==> config.mk <==
export PLATFORM = asap7
export DESIGN_NAME = axis_flit_gen
export DESIGN_NICKNAME = d
export VERILOG_FILES = /design/src/rtl/axis_gen_pkg.sv /design/src/rtl/axis_flit_gen_keep_from_count.sv /design/src/rtl/axis_flit_gen.sv
export SDC_FILE = /design/constraint.sdc
export NUM_CORES = 1
export LEC_CHECK = 0
export CAP_MARGIN = 20
export CORE_MARGIN = 1
export CORE_UTILIZATION = 25
export CORNER = TC
export DETAILED_ROUTE_END_ITERATION = 10
export DONT_BUFFER_PORTS = 1
export SLEW_MARGIN = 20
export SYNTH_ARGS = -nofsm -noshare
export SYNTH_HDL_FRONTEND = slang
export SYNTH_HIERARCHICAL = 1
export SYNTH_MINIMUM_KEEP_SIZE = 0
export SYNTH_SLANG_ARGS = --single-unit
==> constraint.sdc <==
# times in ps, capacitances in fF
create_clock -name clk -period 575 [get_ports clk]
set_input_delay 28.75 -clock clk [delete_from_list [all_inputs] [get_ports clk]]
set_output_delay 28.75 -clock clk [all_outputs]
set_load 1 [all_outputs]
==> src/rtl/axis_gen_pkg.sv <==
// Shared types and helpers for the AXI4-Stream packet generator and its keep logic.
package axis_gen_pkg;

    localparam int DEF_TDATA_WIDTH = 512;
    localparam int DEF_TKEEP_WIDTH = DEF_TDATA_WIDTH / 8;

    typedef enum logic {
        IDLE = 1'b0,
        SEND = 1'b1
    } state_t;

    // Ceiling log2; sizes the byte-count bus so it can hold TKEEP_WIDTH itself.
    function automatic int log2(input int value);
        int result;
        result = 0;
        for (int i = 0; i < 31; i++) begin
            if ((1 << i) < value) begin
                result = i + 1;
            end
        end
        return result;
    endfunction

endpackage

==> src/rtl/axis_flit_gen_keep_from_count.sv <==
// Byte count -> contiguous tkeep mask. Counts at or above KEEP_WIDTH saturate to all ones.
module keep_from_count
    import axis_gen_pkg::*;
#(
    parameter  int KEEP_WIDTH = DEF_TKEEP_WIDTH,
    localparam int CW         = log2(KEEP_WIDTH) + 1
) (
    input  logic [CW-1:0]         count,
    output logic [KEEP_WIDTH-1:0] keep
);

    // Enable every byte lane whose index is below the count.
    always_comb begin
        for (int k = 0; k < KEEP_WIDTH; k++) begin
            keep[k] = (k < int'(count));
        end
    end

endmodule

==> src/rtl/axis_flit_gen.sv <==
// AXI4-Stream packet generator: turns a byte-length command into full-width flits
// with an incrementing byte pattern, a remaining-count tkeep and tlast on the final flit.
module axis_flit_gen
    import axis_gen_pkg::*;
#(
    parameter int TDATA_WIDTH = DEF_TDATA_WIDTH,
    parameter int TKEEP_WIDTH = TDATA_WIDTH / 8,
    parameter int LEN_WIDTH   = 16
) (
    input  logic                   clk,
    input  logic                   aresetn,
    input  logic [LEN_WIDTH-1:0]   cmd_len,
    input  logic                   cmd_valid,
    output logic                   cmd_ready,
    output logic [TDATA_WIDTH-1:0] m_axis_tdata,
    output logic [TKEEP_WIDTH-1:0] m_axis_tkeep,
    output logic                   m_axis_tlast,
    output logic                   m_axis_tvalid,
    input  logic                   m_axis_tready,
    output logic                   busy,
    output logic [31:0]            pkt_count
);

    localparam int                   CW         = log2(TKEEP_WIDTH) + 1;
    localparam logic [LEN_WIDTH-1:0] FLIT_BYTES = LEN_WIDTH'(TKEEP_WIDTH);

    state_t                 state, state_next;
    logic [LEN_WIDTH-1:0]   remaining, rem_next;
    logic [LEN_WIDTH-1:0]   flit_idx, idx_next;
    logic                   load_flit;
    logic                   end_pkt;
    logic                   xfer;

    logic                   flit_full;
    logic                   flit_last;
    logic [CW-1:0]          keep_count;
    logic [TKEEP_WIDTH-1:0] flit_keep;
    logic [TDATA_WIDTH-1:0] flit_data;
    logic [7:0]             base_byte;

    assign xfer      = m_axis_tvalid && m_axis_tready;
    assign cmd_ready = (state == IDLE);
    assign busy      = (state == SEND);

    // State register; reset abandons any packet in flight.
    always_ff @(posedge clk) begin
        // NOTE: sequential state uses non-blocking assignments so every register
        // samples pre-edge values regardless of statement order.
        if (!aresetn) begin
            state <= IDLE;
        end else begin
            state <= state_next;
        end
    end

    // Next-state decode: command acceptance, flit advance and end of packet.
    always_comb begin
        // NOTE: every output of this block gets a default first so no path leaves
        // a signal unassigned and no latch is inferred.
        state_next = state;
        rem_next   = remaining;
        idx_next   = flit_idx;
        load_flit  = 1'b0;
        end_pkt    = 1'b0;
        unique case (state)
            IDLE: begin
                // A zero-length command is consumed here and simply dropped.
                if (cmd_valid && cmd_len != '0) begin
                    state_next = SEND;
                    rem_next   = cmd_len;
                    idx_next   = '0;
                    load_flit  = 1'b1;
                end
            end
            SEND: begin
                if (xfer) begin
                    if (m_axis_tlast) begin
                        state_next = IDLE;
                        end_pkt    = 1'b1;
                    end else begin
                        // Last-flit test above guarantees remaining > FLIT_BYTES here.
                        rem_next  = remaining - FLIT_BYTES;
                        idx_next  = flit_idx + 1'b1;
                        load_flit = 1'b1;
                    end
                end
            end
            default: state_next = IDLE;
        endcase
    end

    // Clamp the remaining count into the keep generator's range.
    always_comb begin
        flit_full  = (rem_next >= FLIT_BYTES);
        flit_last  = (rem_next <= FLIT_BYTES);
        keep_count = flit_full ? CW'(TKEEP_WIDTH) : rem_next[CW-1:0];
    end

    keep_from_count #(
        .KEEP_WIDTH (TKEEP_WIDTH)
    ) u_keep (
        .count (keep_count),
        .keep  (flit_keep)
    );

    // Byte k of flit n carries (n*TKEEP_WIDTH + k) mod 256; disabled lanes are zero.
    always_comb begin
        base_byte = 8'(idx_next * FLIT_BYTES);
        flit_data = '0;
        for (int k = 0; k < TKEEP_WIDTH; k++) begin
            flit_data[8*k +: 8] = flit_keep[k] ? (base_byte + 8'(k)) : 8'h00;
        end
    end

    // Registered flit presentation, packet bookkeeping and packet counter.
    always_ff @(posedge clk) begin
        // NOTE: the wide datapath is reset too, so tdata/tkeep read as zero while idle.
        if (!aresetn) begin
            remaining     <= '0;
            flit_idx      <= '0;
            m_axis_tvalid <= 1'b0;
            m_axis_tlast  <= 1'b0;
            m_axis_tkeep  <= '0;
            m_axis_tdata  <= '0;
            pkt_count     <= '0;
        end else begin
            remaining <= rem_next;
            flit_idx  <= idx_next;
            if (load_flit) begin
                m_axis_tvalid <= 1'b1;
                m_axis_tlast  <= flit_last;
                m_axis_tkeep  <= flit_keep;
                m_axis_tdata  <= flit_data;
            end else if (end_pkt) begin
                m_axis_tvalid <= 1'b0;
                m_axis_tlast  <= 1'b0;
                m_axis_tkeep  <= '0;
                m_axis_tdata  <= '0;
            end
            if (end_pkt) begin
                pkt_count <= pkt_count + 32'd1;
            end
        end
    end

endmodule

==> impl_metrics.py <==
metrics = {
    "run_status": {
        "status": "finished, final reports clean",
    },
    "worst_setup_path": {
        "reg2reg_slack_ps": 16,
        "cp_data_required_time_ps": 652,
        "ff2ff_path_depth": 15,
        "worstReg2RegStart": "remaining[8]",
        "reg2reg_to": "m_axis_tkeep[51]",
        "cp_top_family": "simple AND/OR/NAND/NOR gates",
        "crit_path_top_delay_cell": "DFFHQNx1",
        "cp_max_fo": 9,
        "path_class": "reg -> reg",
        "cp.buffers_inverters": 2,
        "crit_path_start_kind": "register",
        "end_kind": "register",
        "worstPathCellList": "AND2x2 -> AND5x1 -> BUFx3 -> AND5x1 -> AO221x1 -> AO21x1 -> OR5x1 -> NOR3x1 -> OA211x2 -> BUFx3 -> AND3x4 -> OR2x6 -> AO21x2 -> AO32x1 -> AND2x2",
        "cp.arrival_ps": 636,
        "max_stage_delay_ps": 61,
    },
    "clock_tree": {
        "clock_latency_ps": 87,
        "cts.path.max_buffers": 3,
        "ctsHtreeMaxLevel": 1,
        "cts_tree": "done",
        "path_clk_slew_ps": 15,
        "cts_root_buf": "BUFx8",
        "numCtsBuffers": 16,
        "clock-sinks": 245,
    },
    "detailed_routing": {
        "drc": 0,
        "dr.pass1.iters": 6,
        "wire_per_inst_um": 3.21,
        "via_count": 11600,
        "postRouteAntennaNets": 0,
        "drt-initial-drc-count": 264,
        "vias_per_cell": 7.43,
        "wl_mm": 5.01,
    },
    "synthesis": {
        "synth_top_cell_area_share_pct": 41.0,
        "synth.distinct_cells": 35,
        "ys_top_cells_by_area": "DFFHQNx1 (41%), BUFx2 (20%), AO32x1 (13%)",
        "yosysMostFrequentCell": "BUFx2",
        "synth_common_cells": "BUFx2 (470), DFFHQNx1 (245), INVx1 (241), AO32x1 (194), AND2x2 (99)",
        "yosysTopAreaCell": "DFFHQNx1",
        "seq_area_frac_synth_pct": 41.0,
        "synth_cells": 1504,
        "syn-cell-area_um2": 174,
        "yosys_most_used_dff": "DFFHQNx1",
        "syn_avg_cell_area_um2": 0.116,
        "ys_ff_latch": 245,
        "yosys_warnings": 33,
        "synthArstFlopShare_pct": 0,
    },
    "timing": {
        "max_slew_margin_pct": 26.0,
        "setup_violations": 0,
        "final.min_clock_period_ps": 559,
        "slew_violations": 0,
        "finalSetupTns_ps": 0,
        "hold_viol": 0,
        "max_freq_mhz": 1790,
        "rsz0062_at_grt": "no",
        "worst_slew_pin_slew_ps": 237,
        "final.period_utilization_pct": 97.1,
        "fin_skew_ps": 8.58,
    },
    "hold_path": {
        "hp-start": "aresetn",
        "hold_depth": 3,
        "hp-class": "in -> reg",
        "worstHoldEndpoint": "m_axis_tdata[478]",
    },
    "placement": {
        "dpl-instance-area_um2": 157,
        "hpwl_mm": 3.50,
        "port_buffers": 0,
        "place_congestion": 0.555,
    },
    "floorplanning": {
        "die_y_um": 28.4,
        "start_util_pct": 25.3,
        "core_area_um2": 690,
        "dieArea_um2": 807,
        "die_x_um": 28.4,
        "fp-row-count": 97,
        "pin_count": 632,
    },
    "power": {
        "swShare_pct": 26.2,
        "p_int_w": 0.000847,
        "seqPwrFrac_pct": 46.8,
        "combPwrFrac_pct": 14.8,
        "p_clk_share_pct": 38.4,
        "p_leak_nw": 140,
        "p_per_area_mw_per_mm2": 6850,
        "p_switching_w": 0.000301,
        "ir_drop_v": 0.00320,
    },
    "global_routing": {
        "grt_pass1_vias": 10300,
        "grt_max_degree": 116,
        "grt_usage_pct": 6.98,
        "grt_pass1_wl_mm": 6.80,
        "grt_overflow_total": 0,
    },
    "cells_and_area": {
        "stdcell_area_um2": 168,
        "area_delta_synth_final_pct": -3.80,
        "num_antenna_cells": 0,
        "drive_gt1_share_pct": 21.5,
        "final_nets": 1326,
    },
    "flow_run": {
        "drv_cap": 0,
    },
}
==> layout make-up <==
cell class                 count  area (µm²)
tie                          192        8.40
clock inverter                 2       0.146
tap                          243        7.09
fill                        2950         522
timing repair buffer          72        6.05
sequential                   245        71.4
inverter                     242        10.6
multi-input combinational    537        57.2
clock buffer                  26        6.93
==> sequential cells by signal (all words and copies together), names as in the netlist <==
register,flops
m_axis_tlast,1
pkt_count,32
m_axis_tvalid,1
remaining,16
m_axis_tkeep,63
m_axis_tdata,129
flit_idx,2
busy,1
==> worst max-delay path by stage <==
stage	start	to	cells after the start
6_report	remaining[8]	m_axis_tkeep[51]	15
5_1_grt	remaining[8]	m_axis_tkeep[54]	15
4_1_cts	remaining[8]	m_axis_tkeep[54]	13
3_5_place_dp	remaining[8]	m_axis_tkeep[43]	13
3_3_place_gp	remaining[8]	m_axis_tkeep[43]	13
2_1_floorplan	remaining[7]	m_axis_tkeep[38]	14
==> worst reg2reg max path, stage by stage (launching register included) <==
cell      delay (ps)
DFFHQNx1          61
AND2x2            26
AND5x1            53
BUFx3             31
AND5x1            42
AO221x1           22
AO21x1            19
OR5x1             29
NOR3x1            31
OA211x2           60
BUFx3             25
AND3x4            29
OR2x6             36
AO21x2            34
AO32x1            33
AND2x2            20
==> layer usage <==
metal,GRT usage [%],wire [µm]
M7,0,0
M4,4.81,836
M6,0,0
M2,14.2,1670
M3,13.0,2160
M5,2.46,350
==> per-stage QoR <==
step | util, % | total power (W) | setup WS, ps | hold slack, ps | cells
floorplan | - | 0.000754 | 47.4 | 48.2 | 1695
global placement | 22.7 | 0.000711 | 21.6 | 39.2 | 1484
detailed placement | 22.7 | 0.000712 | 16.8 | 38.9 | 1484
CTS | 24.2 | 0.00115 | 7.77 | 0.887 | 1555
global route | 24.3 | 0.00118 | 0.544 | 4.12 | 1559
finish | 24.3 | 0.00115 | 16.5 | 6.25 | 1559
==> placed cells by master (no fill, tap or decap), drive strengths merged, types with 10 or more instances in the layout <==
| cell | netlist | final |
|---|---|---|
| AND2 | 100 | 100 |
| AND3 | 29 | 29 |
| AO21 | 45 | 45 |
| AO32 | 194 | 194 |
| BUF | 479 | 98 |
| DFFHQN | 245 | 245 |
| INV | 242 | 244 |
| NAND2 | 20 | 20 |
| OA21 | 16 | 16 |
| OA211 | 15 | 15 |
| OAI21 | 10 | 10 |
| OR2 | 15 | 15 |
| OR3 | 25 | 25 |
| OR4 | 14 | 14 |
| TIELO | 1 | 192 |
| XNOR2 | 22 | 22 |
==> cell families after synthesis <==
family | share of synthesized area [%]
xor gates and xnor gates | 2.14
DFF | 41.0
buffers and inverters | 26.3
other | 0.0251
AOI/OAI and AO/OA | 18.8
and+or+nand+nor | 11.7
==> power groups by stage <==
stage / Clock (W) / Sequential, W / Combinational, W
after floorplan: 0 / 0.000554 / 0.000200
after global placement: 0 / 0.000554 / 0.000157
after detailed placement: 0 / 0.000554 / 0.000157
after CTS: 0.000447 / 0.000539 / 0.000169
after global routing: 0.000462 / 0.000538 / 0.000181
final: 0.000441 / 0.000538 / 0.000170
==> repair_timing <==
item | 4_1_cts | 5_1_grt
setup buffers | 0 | 3
hold buffers | 43 | 1
endpoints found under the setup margin | 0 | 26
hold endpoints to repair | 115 | 1
Power figures use the tool's default switching activity.
